The PDK used here is ASAP7 with modified .lib files: the timing, capacitance and power values were changed, while the .lef, .gds and wire RC files are unchanged. All results below are for the modified .lib, and differ from what the original PDK gives.

`config.mk`:
```
export PLATFORM = asap7
export DESIGN_NAME = data_mem_lsu_flat
export DESIGN_NICKNAME = d
export VERILOG_FILES = /design/src/rtl/data_mem_lsu_if.sv /design/src/rtl/data_mem_lsu.sv /design/src/flat_wrapper.sv
export SDC_FILE = /design/constraint.sdc
export NUM_CORES = 1
export LEC_CHECK = 0
export ABC_AREA = 1
export BC_NLDM_LIB_FILES = /design/modified/asap7sc7p5t_AO_RVT_FF_nldm_211120.lib /design/modified/asap7sc7p5t_INVBUF_RVT_FF_nldm_220122.lib /design/modified/asap7sc7p5t_OA_RVT_FF_nldm_211120.lib /design/modified/asap7sc7p5t_SIMPLE_RVT_FF_nldm_211120.lib /design/modified/asap7sc7p5t_SEQ_RVT_FF_nldm_220123.lib
export BUFFER_PORTS_ARGS = -buffer_cell BUFx4_ASAP7_75t_R
export CAP_MARGIN = 20
export CORE_ASPECT_RATIO = 1.5
export CORE_MARGIN = 1.2
export CORE_UTILIZATION = 55
export CORNER = BC
export DETAILED_ROUTE_END_ITERATION = 7
export PLACE_DENSITY = 0.85
export SETUP_SLACK_MARGIN = 5.0
export SLEW_MARGIN = 20
export SYNTH_ARGS = -nofsm -noshare
export SYNTH_HDL_FRONTEND = slang
export SYNTH_SLANG_ARGS = --single-unit
```
`constraint.sdc`:
```
# times in ps, capacitances in fF
create_clock -name Clk -period 480 [get_ports Clk]
set_input_delay 48 -clock Clk [delete_from_list [all_inputs] [get_ports Clk]]
set_output_delay 48 -clock Clk [all_outputs]
set_load 3 [all_outputs]
```
`src/rtl/data_mem_lsu_if.sv`:
```
// Memory-side bus of the load/store unit: single outstanding request,
// grant handshake, then a read-valid beat for loads.
interface data_mem_lsu_if;
  logic        Bus_Req;
  logic        Bus_We;
  logic [31:0] Bus_Addr;
  logic [3:0]  Bus_Be;
  logic [31:0] Bus_Wdata;
  logic        Bus_Gnt;
  logic        Bus_Rvalid;
  logic [31:0] Bus_Rdata;

  modport master (
    output Bus_Req,
    output Bus_We,
    output Bus_Addr,
    output Bus_Be,
    output Bus_Wdata,
    input  Bus_Gnt,
    input  Bus_Rvalid,
    input  Bus_Rdata
  );

  modport slave (
    input  Bus_Req,
    input  Bus_We,
    input  Bus_Addr,
    input  Bus_Be,
    input  Bus_Wdata,
    output Bus_Gnt,
    output Bus_Rvalid,
    output Bus_Rdata
  );
endinterface

```
`src/rtl/data_mem_lsu.sv`:
```
// Load/store unit between the core pipeline and a word-wide data bus:
// alignment check, byte-enable/lane replication, grant/response wait with timeout.
module data_mem_lsu #(
  parameter int TIMEOUT = 64
) (
  input  logic               Clk,
  input  logic               Reset_N,
  input  logic               Mem_Req,
  input  logic               Mem_Write,
  input  logic [2:0]         Lw_Sw_OP,
  input  logic [31:0]        Addr,
  input  logic [31:0]        Store_Data,
  output logic               Stall,
  output logic               Done,
  output logic               Err,
  output logic [31:0]        Data_Mem_Read,
  output logic [1:0]         Byte_Loc,
  output logic [2:0]         Lw_Sw_OP_Out,
  data_mem_lsu_if.master     bus
);

  typedef enum logic [1:0] {
    IDLE   = 2'd0,
    REQ    = 2'd1,
    WAIT_R = 2'd2,
    DONE   = 2'd3
  } state_t;

  localparam logic [7:0] TIMEOUT_LAST = 8'(TIMEOUT - 1);

  state_t      state;
  state_t      next_state;
  logic [7:0]  wait_cnt;
  logic        err_q;
  logic        we_q;
  logic [31:0] addr_q;
  logic [3:0]  be_q;
  logic [31:0] wdata_q;

  logic        misaligned;
  logic [3:0]  be_next;
  logic [31:0] wdata_next;
  logic        timed_out;
  logic        capture;
  logic        bus_capture;
  logic        set_err;
  logic        cnt_clr;
  logic        load_rdata;

  // Undefined funct3 encodings fall through to the misaligned path so they never reach the bus.
  always_comb begin
    misaligned = 1'b1;
    case (Lw_Sw_OP)
      3'b000, 3'b100: misaligned = 1'b0;
      3'b001, 3'b101: misaligned = Addr[0];
      3'b010:         misaligned = |Addr[1:0];
      default:        misaligned = 1'b1;
    endcase
  end

  always_comb begin
    be_next    = 4'b1111;
    wdata_next = Store_Data;
    if (Mem_Write) begin
      case (Lw_Sw_OP[1:0])
        2'b00: begin
          be_next    = 4'b0001 << Addr[1:0];
          wdata_next = {4{Store_Data[7:0]}};
        end
        2'b01: begin
          be_next    = Addr[1] ? 4'b1100 : 4'b0011;
          wdata_next = {2{Store_Data[15:0]}};
        end
        default: begin
          be_next    = 4'b1111;
          wdata_next = Store_Data;
        end
      endcase
    end
  end

  assign timed_out = (wait_cnt == TIMEOUT_LAST);

  always_ff @(posedge Clk or negedge Reset_N) begin
    if (!Reset_N) begin
      state <= IDLE;
    end else begin
      state <= next_state;
    end
  end

  // A grant or response arriving in the same cycle as the timeout still completes normally.
  always_comb begin
    next_state  = state;
    capture     = 1'b0;
    bus_capture = 1'b0;
    set_err     = 1'b0;
    cnt_clr     = 1'b0;
    load_rdata  = 1'b0;
    case (state)
      IDLE: begin
        if (Mem_Req) begin
          capture = 1'b1;
          if (misaligned) begin
            set_err    = 1'b1;
            next_state = DONE;
          end else begin
            bus_capture = 1'b1;
            cnt_clr     = 1'b1;
            next_state  = REQ;
          end
        end
      end
      REQ: begin
        if (bus.Bus_Gnt) begin
          if (we_q) begin
            next_state = DONE;
          end else begin
            cnt_clr    = 1'b1;
            next_state = WAIT_R;
          end
        end else if (timed_out) begin
          set_err    = 1'b1;
          next_state = DONE;
        end
      end
      WAIT_R: begin
        if (bus.Bus_Rvalid) begin
          load_rdata = 1'b1;
          next_state = DONE;
        end else if (timed_out) begin
          set_err    = 1'b1;
          next_state = DONE;
        end
      end
      DONE: begin
        next_state = IDLE;
      end
      default: begin
        next_state = IDLE;
      end
    endcase
  end

  always_ff @(posedge Clk or negedge Reset_N) begin
    if (!Reset_N) begin
      wait_cnt <= 8'd0;
    end else if (cnt_clr) begin
      wait_cnt <= 8'd0;
    end else if (state == REQ || state == WAIT_R) begin
      wait_cnt <= wait_cnt + 8'd1;
    end
  end

  // Capture clears a stale error; a later timeout can still raise it before DONE.
  always_ff @(posedge Clk or negedge Reset_N) begin
    if (!Reset_N) begin
      err_q        <= 1'b0;
      Byte_Loc     <= 2'b00;
      Lw_Sw_OP_Out <= 3'b000;
    end else begin
      if (capture || set_err) begin
        err_q <= set_err;
      end
      if (capture) begin
        Byte_Loc     <= Addr[1:0];
        Lw_Sw_OP_Out <= Lw_Sw_OP;
      end
    end
  end

  always_ff @(posedge Clk or negedge Reset_N) begin
    if (!Reset_N) begin
      we_q    <= 1'b0;
      addr_q  <= 32'd0;
      be_q    <= 4'b0000;
      wdata_q <= 32'd0;
    end else if (bus_capture) begin
      we_q    <= Mem_Write;
      addr_q  <= {Addr[31:2], 2'b00};
      be_q    <= be_next;
      wdata_q <= wdata_next;
    end
  end

  always_ff @(posedge Clk or negedge Reset_N) begin
    if (!Reset_N) begin
      Data_Mem_Read <= 32'd0;
    end else if (load_rdata) begin
      Data_Mem_Read <= bus.Bus_Rdata;
    end
  end

  assign Stall         = Mem_Req && (state != DONE);
  assign Done          = (state == DONE);
  assign Err           = (state == DONE) && err_q;
  assign bus.Bus_Req   = (state == REQ);
  assign bus.Bus_We    = we_q;
  assign bus.Bus_Addr  = addr_q;
  assign bus.Bus_Be    = be_q;
  assign bus.Bus_Wdata = wdata_q;

endmodule

```
`src/flat_wrapper.sv`:
```
// flat-port wrapper written by rule: the top's interface ports become plain ports
module data_mem_lsu_flat 
#(
  parameter int TIMEOUT = 64
)
  (Clk, Reset_N, Mem_Req, Mem_Write, Lw_Sw_OP, Addr, Store_Data, Stall, Done, Err, Data_Mem_Read, Byte_Loc, Lw_Sw_OP_Out, bus_Bus_Req, bus_Bus_We, bus_Bus_Addr, bus_Bus_Be, bus_Bus_Wdata, bus_Bus_Gnt, bus_Bus_Rvalid, bus_Bus_Rdata);
  data_mem_lsu_if bus_i ();
  input  logic Clk;
  input  logic Reset_N;
  input  logic Mem_Req;
  input  logic Mem_Write;
  input  logic [2:0] Lw_Sw_OP;
  input  logic [31:0] Addr;
  input  logic [31:0] Store_Data;
  output logic Stall;
  output logic Done;
  output logic Err;
  output logic [31:0] Data_Mem_Read;
  output logic [1:0] Byte_Loc;
  output logic [2:0] Lw_Sw_OP_Out;
  output wire logic [$bits(bus_i.Bus_Req)-1:0] bus_Bus_Req;
  output wire logic [$bits(bus_i.Bus_We)-1:0] bus_Bus_We;
  output wire logic [$bits(bus_i.Bus_Addr)-1:0] bus_Bus_Addr;
  output wire logic [$bits(bus_i.Bus_Be)-1:0] bus_Bus_Be;
  output wire logic [$bits(bus_i.Bus_Wdata)-1:0] bus_Bus_Wdata;
  input wire logic [$bits(bus_i.Bus_Gnt)-1:0] bus_Bus_Gnt;
  input wire logic [$bits(bus_i.Bus_Rvalid)-1:0] bus_Bus_Rvalid;
  input wire logic [$bits(bus_i.Bus_Rdata)-1:0] bus_Bus_Rdata;
  assign bus_Bus_Req = bus_i.Bus_Req;
  assign bus_Bus_We = bus_i.Bus_We;
  assign bus_Bus_Addr = bus_i.Bus_Addr;
  assign bus_Bus_Be = bus_i.Bus_Be;
  assign bus_Bus_Wdata = bus_i.Bus_Wdata;
  assign bus_i.Bus_Gnt = bus_Bus_Gnt;
  assign bus_i.Bus_Rvalid = bus_Bus_Rvalid;
  assign bus_i.Bus_Rdata = bus_Bus_Rdata;
  data_mem_lsu #(.TIMEOUT(TIMEOUT)) u_core (.Clk(Clk), .Reset_N(Reset_N), .Mem_Req(Mem_Req), .Mem_Write(Mem_Write), .Lw_Sw_OP(Lw_Sw_OP), .Addr(Addr), .Store_Data(Store_Data), .Stall(Stall), .Done(Done), .Err(Err), .Data_Mem_Read(Data_Mem_Read), .Byte_Loc(Byte_Loc), .Lw_Sw_OP_Out(Lw_Sw_OP_Out), .bus(bus_i));
endmodule
```
`asap7_excerpts/config.mk`:
```
# From asap7/config.mk (excerpt)
# The design's config.mk overrides what is set with ?=.
export DONT_USE_CELLS          = *x1p*_ASAP7* *xp*_ASAP7*
export DONT_USE_CELLS          += SDF* ICG*
export IO_PLACER_H             ?= M4
export IO_PLACER_V             ?= M5
export PLACE_DENSITY ?= 0.60
export MIN_ROUTING_LAYER       ?= M2
export MIN_CLK_ROUTING_LAYER   ?= M4
export MAX_ROUTING_LAYER       ?= M7
```
`asap7_excerpts/tech.lef`:
```
# From asap7/lef/asap7_tech_1x_201209.lef (excerpt)
LAYER M1
  TYPE ROUTING ;
  DIRECTION VERTICAL ;
  PITCH 0.036 ;
  WIDTH 0.018 ;
END M1
LAYER M2
  TYPE ROUTING ;
  DIRECTION HORIZONTAL ;
  WIDTH 0.018 ;
  PITCH 0.045 0.036 ;
END M2
LAYER M3
  TYPE ROUTING ;
  DIRECTION VERTICAL ;
  PITCH 0.036 ;
  WIDTH 0.018 ;
END M3
LAYER M4
  TYPE ROUTING ;
  DIRECTION HORIZONTAL ;
  PITCH 0.048 ;
  WIDTH 0.024 ;
END M4
LAYER M5
  TYPE ROUTING ;
  DIRECTION VERTICAL ;
  PITCH 0.048 ;
  WIDTH 0.024 ;
END M5
LAYER M6
  TYPE ROUTING ;
  DIRECTION HORIZONTAL ;
  PITCH 0.064 ;
  WIDTH 0.032 ;
END M6
LAYER M7
  TYPE ROUTING ;
  DIRECTION VERTICAL ;
  PITCH 0.064 ;
  WIDTH 0.032 ;
  TYPE ROUTING ;
  DIRECTION VERTICAL ;
END M7
# From asap7/lef/asap7sc7p5t_28_R_1x_220121a.lef (excerpt)
SITE asap7sc7p5t
  CLASS CORE ;
  SIZE 0.054 BY 0.270 ;
END asap7sc7p5t
```
`asap7_excerpts/setRC.tcl`:
```
# From asap7/setRC.tcl (excerpt)
# Resistance in kohm and capacitance in fF, per um of wire. Final timing uses extracted values instead.
set_layer_rc -layer M2 -resistance 4.62311E-02 -capacitance 1.84542E-01
set_layer_rc -layer M3 -resistance 3.63251E-02 -capacitance 1.53955E-01
set_layer_rc -layer M4 -resistance 2.03083E-02 -capacitance 1.89434E-01
set_layer_rc -layer M5 -resistance 1.93005E-02 -capacitance 1.71593E-01
set_layer_rc -layer M6 -resistance 1.18619E-02 -capacitance 1.76146E-01
set_layer_rc -layer M7 -resistance 1.25311E-02 -capacitance 1.47030E-01
set_wire_rc -signal -resistance 3.23151E-02 -capacitance 1.73323E-01
set_wire_rc -clock -resistance 5.13971E-02 -capacitance 1.44549E-01
```
`asap7_excerpts/modified/cells.lib`:
```
/* modified .lib (not the original values) */
/* An excerpt, not the whole library; the values are the modified ones that the flow read. It holds,
   for a selection of cell families, the type with the most instances after synthesis of the first
   run. Some cells of the worst setup path after layout of the first run are included. Some of that
   path's arcs have their delay table, with only the index points near the path's slews and loads.
   The other tables are samples, cut to their first index points. Units and nominal conditions, the
   same in each file, are given once. Other cells, attributes and tables are omitted. */
/* /design/modified/asap7sc7p5t_AO_RVT_FF_nldm_211120.lib (modified) */
library (asap7sc7p5t_AO_RVT_FF_nldm_211120) {
  delay_model : table_lookup;
  capacitive_load_unit (1,ff);
  leakage_power_unit : "1pW";
  time_unit : "1ps";
  voltage_unit : "1V";
  nom_voltage : 0.77;
  lu_table_template (delay_template_7x7_x1) {
    variable_1 : input_net_transition;
    variable_2 : total_output_net_capacitance;
  }
  cell (AO21x1_ASAP7_75t_R) {
    area : 0.08748;
    leakage_power () {
      value : 54.13;
    }
    pin (Y) {
      direction : output;
      function : "(A1 * A2) + (B)";
    }
    pin (A1) {
      direction : input;
      capacitance : 0.589008;
      rise_capacitance : 0.589008;
      fall_capacitance : 0.581017;
    }
    pin (A2) {
      direction : input;
      capacitance : 0.602464;
      rise_capacitance : 0.602464;
      fall_capacitance : 0.602301;
    }
    pin (B) {
      direction : input;
      capacitance : 0.60274;
      rise_capacitance : 0.595477;
      fall_capacitance : 0.60274;
    }
  }
  cell (AO21x2_ASAP7_75t_R) {
    area : 0.10206;
    pin (Y) {
      direction : output;
      function : "(A1 * A2) + (B)";
      timing () {
        related_pin : "A2";
        timing_sense : positive_unate;
        timing_type : combinational;
        cell_rise (delay_template_7x7_x1) {
          index_1 ("20, 40, 80");
          index_2 ("1.44, 2.88, 5.76");
          values ( \
            "17.2601, 19.5283, 23.4513", \
            "20.6473, 22.9518, 26.9591", \
            "24.9972, 27.3629, 31.3733" \
          );
        }
      }
    }
    pin (A1) {
      direction : input;
      capacitance : 0.588653;
      rise_capacitance : 0.588653;
      fall_capacitance : 0.582262;
    }
    pin (A2) {
      direction : input;
      capacitance : 0.60378;
      rise_capacitance : 0.603708;
      fall_capacitance : 0.60378;
    }
    pin (B) {
      direction : input;
      capacitance : 0.60402;
      rise_capacitance : 0.597185;
      fall_capacitance : 0.60402;
    }
  }
}
/* /design/modified/asap7sc7p5t_INVBUF_RVT_FF_nldm_220122.lib (modified) */
library (asap7sc7p5t_INVBUF_RVT_FF_nldm_211120) {
  lu_table_template (delay_template_7x7_x1) {
    variable_1 : input_net_transition;
    variable_2 : total_output_net_capacitance;
  }
  power_lut_template (power_template_7x7_x1) {
    variable_1 : input_transition_time;
    variable_2 : total_output_net_capacitance;
  }
  cell (BUFx2_ASAP7_75t_R) {
    area : 0.0729;
    leakage_power () {
      value : 68.7131;
    }
    pin (Y) {
      direction : output;
      function : "A";
    }
    pin (A) {
      direction : input;
      capacitance : 0.577042;
      rise_capacitance : 0.577042;
      fall_capacitance : 0.576706;
    }
  }
  cell (BUFx6f_ASAP7_75t_R) {
    area : 0.1458;
    pin (Y) {
      direction : output;
      function : "A";
      timing () {
        related_pin : "A";
        timing_sense : positive_unate;
        timing_type : combinational;
        cell_rise (delay_template_7x7_x1) {
          index_1 ("160, 320");
          index_2 ("23.04, 46.08");
          values ( \
            "52.3087, 66.1452", \
            "61.787, 75.655" \
          );
        }
      }
    }
    pin (A) {
      direction : input;
      capacitance : 1.33316;
      rise_capacitance : 1.33316;
      fall_capacitance : 1.32962;
    }
  }
  cell (INVx1_ASAP7_75t_R) {
    area : 0.04374;
    leakage_power () {
      value : 27.7238;
    }
    pin (Y) {
      direction : output;
      function : "!A";
      timing () {
        related_pin : "A";
        timing_sense : negative_unate;
        timing_type : combinational;
        cell_rise (delay_template_7x7_x1) {
          index_1 ("5, 10, 20");
          index_2 ("0.72, 1.44");
          values ( \
            "5.66287, 7.81609", \
            "7.27438, 9.64965", \
            "9.55497, 12.7101" \
          );
        }
      }
      internal_power () {
        related_pin : "A";
        rise_power (power_template_7x7_x1) {
          index_1 ("5, 10");
          index_2 ("0.72, 1.44, 2.88");
          values ( \
            "0.152992, 0.157567, 0.161322", \
            "0.147305, 0.150059, 0.152846" \
          );
        }
      }
    }
    pin (A) {
      direction : input;
      capacitance : 0.902505;
      rise_capacitance : 0.902455;
      fall_capacitance : 0.902505;
    }
  }
}
/* /design/modified/asap7sc7p5t_OA_RVT_FF_nldm_211120.lib (modified) */
library (asap7sc7p5t_OA_RVT_FF_nldm_211120) {
  lu_table_template (delay_template_7x7_x1) {
    variable_1 : input_net_transition;
    variable_2 : total_output_net_capacitance;
  }
  cell (OAI21x1_ASAP7_75t_R) {
    area : 0.11664;
    leakage_power () {
      value : 75.0912;
    }
    pin (Y) {
      direction : output;
      function : "(!A1 * !A2) + (!B)";
      timing () {
        related_pin : "A1";
        timing_sense : negative_unate;
        timing_type : combinational;
        cell_rise (delay_template_7x7_x1) {
          index_1 ("5, 10");
          index_2 ("0.72, 1.44, 2.88");
          values ( \
            "11.1312, 13.9285, 19.3406", \
            "13.3291, 16.0825, 21.5112" \
          );
        }
      }
    }
    pin (A1) {
      direction : input;
      capacitance : 1.52423;
      rise_capacitance : 1.52423;
      fall_capacitance : 1.50665;
    }
    pin (A2) {
      direction : input;
      capacitance : 1.32707;
      rise_capacitance : 1.32546;
      fall_capacitance : 1.32707;
    }
    pin (B) {
      direction : input;
      capacitance : 1.69603;
      rise_capacitance : 1.69527;
      fall_capacitance : 1.69603;
    }
  }
}
/* /design/modified/asap7sc7p5t_SIMPLE_RVT_FF_nldm_211120.lib (modified) */
library (asap7sc7p5t_SIMPLE_RVT_FF_nldm_250407) {
  lu_table_template (delay_template_7x7) {
    variable_1 : input_net_transition;
    variable_2 : total_output_net_capacitance;
  }
  power_lut_template (power_template_7x7) {
    variable_1 : input_transition_time;
    variable_2 : total_output_net_capacitance;
  }
  cell (AND2x2_ASAP7_75t_R) {
    area : 0.08748;
    cell_leakage_power : 43.867;
    leakage_power () {
      value : 43.867;
    }
    pin (Y) {
      direction : output;
      function : "(A * B)";
    }
    pin (A) {
      direction : input;
      capacitance : 0.627735;
      rise_capacitance : 0.627735;
      fall_capacitance : 0.615202;
    }
    pin (B) {
      direction : input;
      capacitance : 0.640482;
      rise_capacitance : 0.639514;
      fall_capacitance : 0.640482;
    }
  }
  cell (AND3x1_ASAP7_75t_R) {
    area : 0.08748;
    pin (Y) {
      direction : output;
      function : "(A * B * C)";
      timing () {
        related_pin : "A";
        timing_sense : positive_unate;
        timing_type : combinational;
        cell_rise (delay_template_7x7) {
          index_1 ("40, 80, 160");
          index_2 ("11.52, 23.04");
          values ( \
            "43.7135, 68.1873", \
            "47.716, 72.3366", \
            "53.289, 77.9781" \
          );
        }
      }
    }
    pin (A) {
      direction : input;
      capacitance : 0.725187;
      rise_capacitance : 0.724188;
      fall_capacitance : 0.725187;
    }
    pin (B) {
      direction : input;
      capacitance : 0.679816;
      rise_capacitance : 0.679816;
      fall_capacitance : 0.667416;
    }
    pin (C) {
      direction : input;
      capacitance : 0.716413;
      rise_capacitance : 0.716413;
      fall_capacitance : 0.703161;
    }
  }
  cell (NAND2x1_ASAP7_75t_R) {
    area : 0.08748;
    cell_leakage_power : 57.688;
    leakage_power () {
      value : 57.688;
    }
    pin (Y) {
      direction : output;
      function : "(!A) + (!B)";
      timing () {
        related_pin : "A";
        timing_sense : negative_unate;
        timing_type : combinational;
        cell_rise (delay_template_7x7) {
          index_1 ("5, 10, 20");
          index_2 ("0.72, 1.44, 2.88");
          values ( \
            "10.2365, 12.8795, 18.0171", \
            "12.4001, 15.0588, 20.2314", \
            "16.2285, 19.392, 24.7685" \
          );
        }
      }
    }
    pin (A) {
      direction : input;
      capacitance : 1.34872;
      rise_capacitance : 1.34872;
      fall_capacitance : 1.30664;
    }
    pin (B) {
      direction : input;
      capacitance : 1.35069;
      rise_capacitance : 1.34868;
      fall_capacitance : 1.35069;
    }
  }
  cell (NOR2x1_ASAP7_75t_R) {
    area : 0.08748;
    cell_leakage_power : 31.6523;
    leakage_power () {
      value : 31.6523;
    }
    pin (Y) {
      direction : output;
      function : "(!A * !B)";
      timing () {
        related_pin : "A";
        timing_sense : negative_unate;
        timing_type : combinational;
        cell_rise (delay_template_7x7) {
          index_1 ("5, 10");
          index_2 ("0.72, 1.44, 2.88");
          values ( \
            "5.90341, 7.54702, 10.7617", \
            "6.96379, 8.65986, 11.8906" \
          );
        }
      }
      internal_power () {
        related_pin : "B";
        rise_power (power_template_7x7) {
          index_1 ("5, 10");
          index_2 ("0.72, 1.44, 2.88");
          values ( \
            "0.775093, 0.793006, 0.807412", \
            "0.755178, 0.770033, 0.789609" \
          );
        }
      }
    }
    pin (A) {
      direction : input;
      capacitance : 1.26375;
      rise_capacitance : 1.22119;
      fall_capacitance : 1.26375;
    }
    pin (B) {
      direction : input;
      capacitance : 1.28086;
      rise_capacitance : 1.28086;
      fall_capacitance : 1.27859;
    }
  }
  cell (OR2x2_ASAP7_75t_R) {
    area : 0.08748;
    cell_leakage_power : 48.0596;
    leakage_power () {
      value : 48.0596;
    }
    pin (Y) {
      direction : output;
      function : "(A) + (B)";
      timing () {
        related_pin : "A";
        timing_sense : positive_unate;
        timing_type : combinational;
        cell_rise (delay_template_7x7) {
          index_1 ("5, 10, 20");
          index_2 ("1.44, 2.88, 5.76");
          values ( \
            "12.1411, 14.1431, 17.6724", \
            "13.4677, 15.4646, 19.0004", \
            "15.968, 17.9648, 21.4912" \
          );
        }
      }
    }
    pin (A) {
      direction : input;
      capacitance : 0.694684;
      rise_capacitance : 0.679428;
      fall_capacitance : 0.694684;
    }
    pin (B) {
      direction : input;
      capacitance : 0.692171;
      rise_capacitance : 0.692171;
      fall_capacitance : 0.69148;
    }
  }
  cell (TIEHIx1_ASAP7_75t_R) {
    area : 0.04374;
    cell_leakage_power : 0.648635;
    leakage_power () {
      value : 0.648635;
    }
    pin (H) {
      direction : output;
      function : "1";
    }
  }
  cell (XOR2x2_ASAP7_75t_R) {
    area : 0.16038;
    cell_leakage_power : 104.095;
    leakage_power () {
      value : 104.095;
    }
    pin (Y) {
      direction : output;
      function : "(A * !B) + (!A * B)";
      timing () {
        related_pin : "A";
        timing_sense : non_unate;
        timing_type : combinational;
        cell_rise (delay_template_7x7) {
          index_1 ("5, 10");
          index_2 ("1.44, 2.88");
          values ( \
            "23.7056, 26.3587", \
            "25.2114, 27.8687" \
          );
        }
      }
    }
    pin (A) {
      direction : input;
      capacitance : 0.955993;
      rise_capacitance : 0.88197;
      fall_capacitance : 0.955993;
    }
    pin (B) {
      direction : input;
      capacitance : 1.03847;
      rise_capacitance : 1.03847;
      fall_capacitance : 1.03219;
    }
  }
}
/* /design/modified/asap7sc7p5t_SEQ_RVT_FF_nldm_220123.lib (modified) */
library (asap7sc7p5t_SEQ_RVT_FF_nldm_220123) {
  lu_table_template (delay_template_7x7) {
    variable_1 : input_net_transition;
    variable_2 : total_output_net_capacitance;
  }
  power_lut_template (passive_power_template_7x1) {
    variable_1 : input_transition_time;
  }
  cell (DFFASRHQNx1_ASAP7_75t_R) {
    area : 0.37908;
    leakage_power () {
      value : 158.257;
    }
    pin (QN) {
      direction : output;
      function : "IQN";
      timing () {
        related_pin : "CLK";
        timing_sense : non_unate;
        timing_type : rising_edge;
        cell_rise (delay_template_7x7) {
          index_1 ("5, 10, 20");
          index_2 ("5.76, 11.52");
          values ( \
            "49.8252, 64.4773", \
            "51.1834, 65.8684", \
            "53.5959, 68.2754" \
          );
        }
      }
    }
    pin (CLK) {
      direction : input;
      capacitance : 0.447805;
      rise_capacitance : 0.447805;
      fall_capacitance : 0.447633;
      internal_power () {
        when : "(!D * !RESETN * !SETN * !QN)";
        rise_power (passive_power_template_7x1) {
          index_1 ("5, 10");
          values ( \
            "0.44823, 0.441744" \
          );
        }
      }
    }
    pin (D) {
      direction : input;
      capacitance : 0.554852;
      rise_capacitance : 0.554852;
      fall_capacitance : 0.552255;
    }
    pin (RESETN) {
      direction : input;
      capacitance : 0.714589;
      rise_capacitance : 0.714589;
      fall_capacitance : 0.71227;
    }
    pin (SETN) {
      direction : input;
      capacitance : 1.03637;
      rise_capacitance : 1.03428;
      fall_capacitance : 1.03637;
    }
    ff (IQN,IQNN) {
      clear : "!SETN";
      clocked_on : "CLK";
      next_state : "!D";
      preset : "!RESETN";
    }
  }
}
```
Results with the modified .lib:
# == Cells and area after synthesis of the first run, for the excerpt's cell types ==
# synth_cell_usage
cell,count,total_area_um2
INVx1,123,5.380
DFFASRHQNx1,115,43.594
NOR2x1,109,9.535
AO21x1,51,4.461
AO21x2,48,4.899
AND2x2,15,1.312
AND3x1,14,1.225
BUFx2,10,0.729
OAI21x1,7,0.816
BUFx6f,6,0.875
NAND2x1,4,0.350
OR2x2,2,0.175
XOR2x2,1,0.160
TIEHIx1,1,0.044
types not in the excerpt (14),104,13.137
all cells,610,86.693

# == Cell delays on the worst setup path of the routed design of the first run ==
# Extracted parasitics: loads include the wires, and delays are computed at the effective capacitance, not at the whole load.
# layout_path_start
kind,register -> register
launch_clock_arrival_ps,81.9
# layout_arcs
cell,arc,edges,wire_delay_in_ps,in_slew_ps,output_load_fF,arc_delay_ps,t_out_ps
DFFASRHQNx1,CLK -> QN,rise -> rise,0.0,15.5,8.93,60.3,142.2
AND3x1,A -> Y,rise -> rise,0.5,57.1,15.79,52.0,194.7
AND2x4,B -> Y,rise -> rise,4.9,85.4,122.57,62.9,262.4
BUFx6f,A -> Y,rise -> rise,40.6,208.1,24.72,54.6,357.6
AO21x2,A2 -> Y,rise -> rise,3.3,44.6,0.63,19.8,380.7
# layout_capture
arrival_ps,380.8
t_required_ps,548.7
setup_slack_ps,167.9

Results with the modified .lib:
==> results of run 1 <==
[metal layers]
metal / vias up / track usage / routed length, µm
M7: - / 0 / 0
M5: 0 / 0.0383 / 102
M2: 3677 / 0.244 / 706
M6: 0 / 0 / 0
M4: 122 / 0.0363 / 224
M1: 2585 / - / -
M3: 505 / 0.264 / 1190
[how the worst max path moves through the flow]
stage	depth (start not counted)	start	slack [ps]	endpoint
final	4	u_core.state[1]	168	u_core.bus.Bus_Addr[28]
after global routing	4	u_core.state[1]	169	u_core.bus.Bus_Wdata[2]
after CTS	4	u_core.state[1]	181	u_core.bus.Bus_Addr[28]
after detailed placement	5	Mem_Req	179	u_core.bus.Bus_Wdata[0]
after global placement	5	Mem_Req	181	u_core.bus.Bus_Addr[26]
after floorplan	9	Lw_Sw_OP[0]	285	u_core.bus.Bus_Wdata[14]
[cells in the mapped netlist, drive strengths merged]
cell       count  area, µm²
AND4           2      0.204
AND2          16       1.46
NAND2          4      0.350
OR3            1     0.0875
INV          129       5.79
AO21          99       9.36
TIEHI          1     0.0437
NOR2         123       11.6
BUF           35       4.58
DFFASRHQN    115       43.6
OAI21          7      0.816
AOI211         2      0.350
TIELO          1     0.0437
AOI21         50       5.83
XOR2           1      0.160
OR2            2      0.175
AND3          14       1.22
AO22           8       1.05
[logic make-up after synthesis]
logic type,synth area share
DFF,0.503
AOI/OAI and AO/OA,0.201
buffers and inverters,0.120
xor gates and xnor gates,0.00185
other,0.00101
and+or+nand+nor,0.174
[area by class of cell]
class | count | area [µm²]
fillers | 657 | 28.0
repair buffers | 317 | 29.5
well taps | 112 | 3.27
multi-input cells | 329 | 32.6
tie cells | 117 | 5.12
clock buffers | 25 | 5.89
clock inverters | 7 | 0.554
inverters | 129 | 5.79
flip-flops and latches | 115 | 43.6
[power by group through the flow]
stage,sequential (mW),combinational (mW),clock (mW)
5_1_grt,1.00,1.23,0.532
3_3_place_gp,0.997,1.14,0
6_report,0.992,1.19,0.517
3_5_place_dp,1.00,1.16,0
2_1_floorplan,0.974,0.807,0
4_1_cts,0.989,1.18,0.519
[stage by stage]
step | utilization | std cells
after global routing | 0.819 | 1151
after floorplan | - | 725
after detailed placement | 0.729 | 1018
after CTS | 0.815 | 1144
final | 0.819 | 1151
after global placement | 0.729 | 1018
[sequential cells by signal (all words and copies together) (netlist names), 2 cells and up]
register              flops
u_core.Data_Mem_Read     32
u_core.bus.Bus_Wdata     32
u_core.state              2
u_core.wait_cnt           8
u_core.bus.Bus_Be         4
u_core.bus.Bus_Addr      30
u_core.Byte_Loc           2
u_core.Lw_Sw_OP_Out       3
[worst max-delay path, cell delays in order (launching register included)]
cell and delay, ps:
DFFASRHQNx1 60, AND3x1 52, AND2x4 63, BUFx6f 55, AO21x2 20
==> out/qor.txt, run 1 <==
Status: finished, violations left
Failing checks: negative hold slack
Initial core utilization: 0.562
Hold slack: -7.92 ps
Area Overhead vs Synth: 45.7%
HPWL after DPL: 1570 µm
Commonest non-fill, non-tap cell in the layout: BUFx4
Critical path peak fanout: 95
# hold bufs at CTS: 94
Period utilization: 0.650
Min Tclk post-route: 312 ps
PostCTS Resize Cnt: 0
Die W: 12.7 µm
DIE HEIGHT: 17.8 µm
Internal power: 1.82 mW
Die area: 225 µm²
Class of the worst hold path: in2async
Routability Congestion: 0.547
First-pass GRT wire length: 3490 µm
Setup bufs post-CTS: 0
CTS tree: done
R2R Path Start: u_core.state[1]
Pwr Total: 2.70 mW
Crit Path Class: reg2reg
Warnings, synthesis: 1
Max Clock Freq: 3.20 GHz
First-pass DRT Iterations: 4
Antenna Nets Post-Route: 0
Residual DRC: 0
Avg WL per Cell: 1.93 µm
WL final: 2220 µm
CTS Buffer Depth: 2
Worst skew pair latency: 82 ps
Mapped Cells: 610
Startpoint Class: register
Total core area: 154 µm²
Slew headroom: 0.176
Total of max-cap violations: 0
Critical path endpoint category: register
Vias: 6889
Max VDD drop: 0.00780 V
Final setup fails: 0
Slew @ Worst Pin: 264 ps
Yosys reg bits: 115
# rows: 56
Logic pwr share: 0.441
R2R depth: 4
Required time worst endpoint: 549 ps
Design area: 126 µm²
P per Cell Area: 21400 nW/µm²
GRT Overall Usage: 0.120
Sequential power share: 0.368
Seq/Total Area, Yosys: 0.503
R2R setup slack: 168 ps
Max-slew violations: 0
RSZ-0062 raised after global routing: no
IO Count: 215
Nets: 1131
Largest net degree at the start of global routing: 96
Leakage dissipation: 47.6 nW
Vias in the first global route: 6823
DP Area: 113 µm²
TNS Setup: 0 ps
Most frequent cells in the layout: BUFx4, INVx1, DFFASRHQNx1, TIEHIx1, NOR2x1
Number of vias per cell: 5.99
Number of diodes: 0
Critical Path AT: 381 ps
Num Clock Sinks: 115
1st-iter DRT viols: 118
Switching portion of total power: 0.325
Mapped Avg Cell Area: 0.142 µm²
Synth cell types: 28
Share of cells above drive strength 1: 0.420
RR Endpoint: u_core.bus.Bus_Addr[28]
Final setup margin: 168 ps
Clock Skew: 4.90 ps
Fin. Hold Viols: 3
CTS Buf Count: 17
Worst-path clk slew: 16 ps
Pre-CTS setup slack: 179 ps
Switching power of the nets: 878 µW
Total gr overflow: 0
Clock root cell: BUFx4
Clock network fraction of design power: 0.192
Count of input and output buffers: 212
Cell Area, Synth: 86.7 µm²
H-Tree Depth: 4
Note: power is estimated with default switching activity, not from simulation.
==> inputs of run 2 (changes only) <==
ABC_AREA = 0   (was 1)
CORE_UTILIZATION = 52   (was 55)
PLACE_DENSITY = 0.82   (was 0.85)
clock period = 320 ps   (was 480 ps; I/O delays follow)
Results with the modified .lib:
==> run 2 against run 1 <==
Compared with the run above:
- the run now ends clean
- setup slack got worse by 110 ps
- total power rose by 34%
- register-to-register slack worse by 93 ps
- sequential cell count did not move
- synthesized cell count is 2.5% lower
- core utilization rose by 0.39 points
- die area is 0.35% higher
- clock-buffer cell count decreased by 4
- via count grew 5.9%
- global-route usage increased by 0.36 points
- wire length up 3.0%
- largest power group unchanged
==> out/qor.txt, run 2 <==
Final setup fails: 0
Area Overhead vs Synth: 54.2%
Area of the multi-input gates: 30.5 µm²
Max Clock Freq: 3.83 GHz
Leakage dissipation: 49.3 nW
Fillcell total: 608
Total core area: 154 µm²
Clock root cell: BUFx4
Antenna Nets Post-Route: 0
Synth top area cells: DFFASRHQNx1, AO21x1, AND2x2
Routability Congestion: 0.596
Number of diodes: 0
Commonest non-fill, non-tap cell in the layout: BUFx4
IO Count: 215
Worst-path clk slew: 14 ps
Logic pwr share: 0.436
Clock network fraction of design power: 0.182
1st-iter DRT viols: 138
Post-synth top area cell: DFFASRHQNx1
Period utilization: 0.816
Max-slew violations: 0
Setup bufs post-CTS: 0
Worst skew pair latency: 82 ps
Yosys top cell area share: 0.530
Final setup margin: 58.8 ps
Storage cell area: 43.6 µm²
Number of vias per cell: 6.11
Total of max-cap violations: 0
Vias in the first global route: 7061
Ys async rst share: 1.00
Seq/Total Area, Yosys: 0.530
Critical path peak fanout: 12
Most frequent cells in the layout: BUFx4, BUFx2, INVx1, DFFASRHQNx1, TIEHIx1
CTS tree: done
TNS Setup: 0 ps
Residual DRC: 0
Die area: 226 µm²
Vias: 7296
HPWL after DPL: 1560 µm
Slew headroom: 0.513
Critical Path AT: 229 ps
Mapped Cells: 595
Startpoint Class: register
Max VDD drop: 0.0127 V
PostCTS Resize Cnt: 0
Crit Path Class: reg2out
Internal power: 2.47 mW
Die W: 12.7 µm
Avg WL per Cell: 1.92 µm
Clock Skew: 4.13 ps
Share of cells above drive strength 1: 0.481
CTS Buf Count: 17
Class of the worst hold path: in2reg
Mapped Avg Cell Area: 0.138 µm²
Cell Area, Synth: 82.3 µm²
Status: finished clean
Fin. Hold Viols: 0
CTS Buffer Depth: 2
Count of input and output buffers: 212
H-Tree Depth: 4
Required time worst endpoint: 288 ps
# hold bufs at CTS: 154
Min Tclk post-route: 261 ps
Pre-CTS setup slack: 68.7 ps
Ys flop type: DFFASRHQNx1
Count leader, synth: DFFASRHQNx1
# rows: 56
Nets: 1175
Slew @ Worst Pin: 156 ps
Warnings, synthesis: 1
Pwr Total: 3.63 mW
P per Cell Area: 28600 nW/µm²
Top post-synthesis cells by count: DFFASRHQNx1, INVx1, AO21x1, AND2x2, NOR2x1
DIE HEIGHT: 17.8 µm
Critical path endpoint category: output port
Synth cell types: 27
Num Clock Sinks: 115
Switching portion of total power: 0.318
Sequential power share: 0.382
First-pass DRT Iterations: 4
Initial core utilization: 0.533
R2R setup slack: 75 ps
Switching power of the nets: 1.15 mW
Total gr overflow: 0
First-pass GRT wire length: 3630 µm
Largest net degree at the start of global routing: 65
GRT Overall Usage: 0.123
WL final: 2290 µm
RSZ-0062 raised after global routing: no
Yosys reg bits: 115
## run 2: cell types whose count changed after synthesis, moves of 27 or more
cell and delta:
AND2x2 +52, OA21x2 +27, AOI21x1 -44, AO21x2 -48
NOR2x1 -73, AO21x1 +62
## run 2: cell families (layout without fill, tap and decap cells)
family          Yosys count  after routing  share of synthesized area
xor+xnor                  3              3                    0.00585
simple gates            164            164                      0.181
compound gates          161            161                      0.183
buf+inv                 150            522                     0.0990
other cells               2            117                    0.00106
flops                   115            115                      0.530
## run 2: critical path, cell delays in order, from the launching register on
cell	delay, ps
DFFASRHQNx1	49
BUFx3	38
OA21x2	32
BUFx4	27
## run 2: cell type report
class	count	area share
tap	112	0.0257
multi-input combinational	328	0.240
tie	117	0.0403
timing repair buffer	377	0.269
clock buffer	21	0.0371
clock inverter	10	0.00505
inverter	114	0.0393
sequential	115	0.343
## run 2: path summary, 6_finish.rpt
| path | cells past startpoint | endpoint | start |
|---|---|---|---|
| min in group asynchronous | 3 | u_core.Data_Mem_Read[27] | Reset_N |
| worst min-delay path | 4 | u_core.bus.Bus_Wdata[2] | Store_Data[2] |
| worst max register to register | 5 | u_core.bus.Bus_Wdata[27] | u_core.state[0] |
| max in group asynchronous | 4 | u_core.state[1] | Reset_N |
| worst max-delay path | 3 | Stall | u_core.state[0] |
| worst min register to register | 1 | u_core.bus.Bus_Be[1] | u_core.bus.Bus_Be[1] |
## run 2: power by group through the flow
| stage | clock (mW) | sequential [mW] | combinational [mW] |
|---|---|---|---|
| finish | 0.660 | 1.38 | 1.58 |
| global route | 0.678 | 1.40 | 1.64 |
| CTS | 0.660 | 1.38 | 1.58 |
| detailed placement | 0 | 1.40 | 1.52 |
| global placement | 0 | 1.39 | 1.50 |
| floorplan | 0 | 1.38 | 0.970 |
## run 2: per-stage QoR
step | util | hold WS [ps] | cells | area (µm²)
2_1_floorplan | - | 17.0 | 710 | 87.3
3_3_place_gp | 0.712 | 35.2 | 1005 | 110
3_5_place_dp | 0.714 | 35.2 | 1006 | 110
4_1_cts | 0.821 | 0.254 | 1191 | 127
5_1_grt | 0.822 | 0.0675 | 1194 | 127
6_report | 0.822 | 0.566 | 1194 | 127
## run 2: routing by layer
metal  routed length, µm  GRT usage
M7                     0          0
M6                     0          0
M5                   102     0.0399
M4                   276     0.0480
M3                  1200      0.268
M2                   705      0.244
==> inputs of run 3 (changes only) <==
CORE_UTILIZATION = 47   (was 52)
PLACE_DENSITY = 0.78   (was 0.82)
clock period = 231 ps   (was 320 ps; I/O delays follow)
Results with the modified .lib:
==> run 3 against run 2 <==
Compared with the run above:
- clock power increased by 55%
- clock-buffer cell count increased by 1
- setup slack got worse by 48 ps
- non-clock buffer count increased by 89
- worst hold slack improved by 3.1 ps
- first-iteration DRC count decreased by 6.5%
- global-route usage decreased by 0.59 points
- wire length increased by 5.4%
- sequential cell count unchanged
==> out/qor.txt, run 3 (same netlist as run 2, synthesis figures left out) <==
Hold slack: 3.70 ps
Residual DRC: 0
First-pass GRT wire length: 3760 µm
Critical path endpoint category: output port
CTS Buf Count: 17
Fin cells: 1289
Placed Cells: 1025
Commonest non-fill, non-tap cell in the layout: BUFx2
Number of vias per cell: 5.99
Fin. Hold Viols: 0
Most frequent cells in the layout: BUFx2, BUFx4, DFFASRHQNx1, TIEHIx1, INVx1
Number of diodes: 0
Slew headroom: 0.561
1st-iter DRT viols: 129
Max-slew violations: 0
HPWL after DPL: 1600 µm
Worst-path clk slew: 15 ps
Num Clock Sinks: 115
Share of cells above drive strength 1: 0.521
Leakage dissipation: 53.9 nW
Pre-CTS setup slack: 24.1 ps
Largest net degree at the start of global routing: 44
Slew @ Worst Pin: 141 ps
DIE HEIGHT: 18.6 µm
Sum of routed wire segments on M2: 763 µm
First-pass DRT Iterations: 4
Startpoint Class: register
Required time worst endpoint: 208 ps
Routability Congestion: 0.552
Crit Path Class: reg2out
M4 Routed Length: 291 µm
Die W: 13.2 µm
Nets: 1264
Vias in the first global route: 7404
Count of input and output buffers: 212
Die area: 246 µm²
Status: finished clean
Clock root cell: BUFx4
# rows: 59
Max Clock Freq: 4.54 GHz
Final setup fails: 0
Final setup margin: 10.9 ps
Avg WL per Cell: 1.87 µm
Period utilization: 0.953
Critical path peak fanout: 7
Area Overhead vs Synth: 63.8%
CTS tree: done
Class of the worst hold path: in2async
Antenna Nets Post-Route: 0
Clock Skew: 4.70 ps
TNS Setup: 0 ps
Worst skew pair latency: 82 ps
RSZ-0062 raised after global routing: yes
Total gr overflow: 0
Min Tclk post-route: 220 ps
P per Cell Area: 39500 nW/µm²
GRT Overall Usage: 0.117
H-Tree Depth: 4
WL final: 2410 µm
Vias: 7727
Total core area: 171 µm²
Total of max-cap violations: 0
CTS Buffer Depth: 2
IO Count: 215
Critical Path AT: 197 ps
Max VDD drop: 0.0191 V
Initial core utilization: 0.481
Finished Core Util: 0.787
M3 WL: 1220 µm
## run 3: power by group
group / internal (mW) / switching (mW)
Combinational: 1.31 / 1.08
Clock: 0.678 / 0.342
Sequential: 1.66 / 0.243
## run 3: per-layer routing
layer	part of all wire	vias to the layer above	global-route usage
M1	-	2894	-
M2	0.32	4069	0.235
M3	0.50	636	0.246
M4	0.12	124	0.0485
M5	0.058	2	0.0446
M6	0	2	0
M7	0	-	0
## run 3: final timing paths
| check | endpoint | slack [ps] | cells past startpoint | startpoint |
|---|---|---|---|---|
| worst min register to register | u_core.bus.Bus_Be[2] | 36 | 1 | u_core.bus.Bus_Be[2] |
| min in group Clk | u_core.bus.Bus_Be[0] | 4 | 4 | Addr[1] |
| worst min-delay path | u_core.Data_Mem_Read[25] | 4 | 4 | Reset_N |
| worst max register to register | u_core.bus.Bus_Addr[15] | 12 | 6 | u_core.state[0] |
| max in group asynchronous | u_core.bus.Bus_Addr[4] | 163 | 4 | Reset_N |
| worst max-delay path | bus_Bus_Req | 11 | 4 | u_core.state[0] |
## run 3: stage by stage
stage / instance area (µm²) / total power, mW
floorplan: 87.3 / 3.25
global placement: 112 / 4.05
detailed placement: 112 / 4.06
CTS: 134 / 5.30
global route: 135 / 5.46
finish: 135 / 5.33
## run 3: layout make-up
class | count | area [µm²]
multi-input combinational | 328 | 30.5
clock inverter | 9 | 0.671
inverter | 114 | 4.99
clock buffer | 22 | 5.35
fill | 716 | 36.4
sequential | 115 | 43.6
timing repair buffer | 466 | 41.2
tie | 117 | 5.12
tap | 118 | 3.44
## run 3: what timing repair did
| item | in CTS | in global routing |
|---|---|---|
| gates cloned | 0 | 0 |
| endpoints found under the setup margin | 4 | 10 |
| gates resized for setup | 4 | 3 |
| hold buffers | 213 | 15 |
| hold endpoints to repair | 139 | 15 |
| setup buffers | 5 | 0 |
## run 3: critical path, stage by stage (launching register included)
cell and delay, ps:
DFFASRHQNx1 41, BUFx6f 24, INVx1 13, AND2x2 14
BUFx4 25
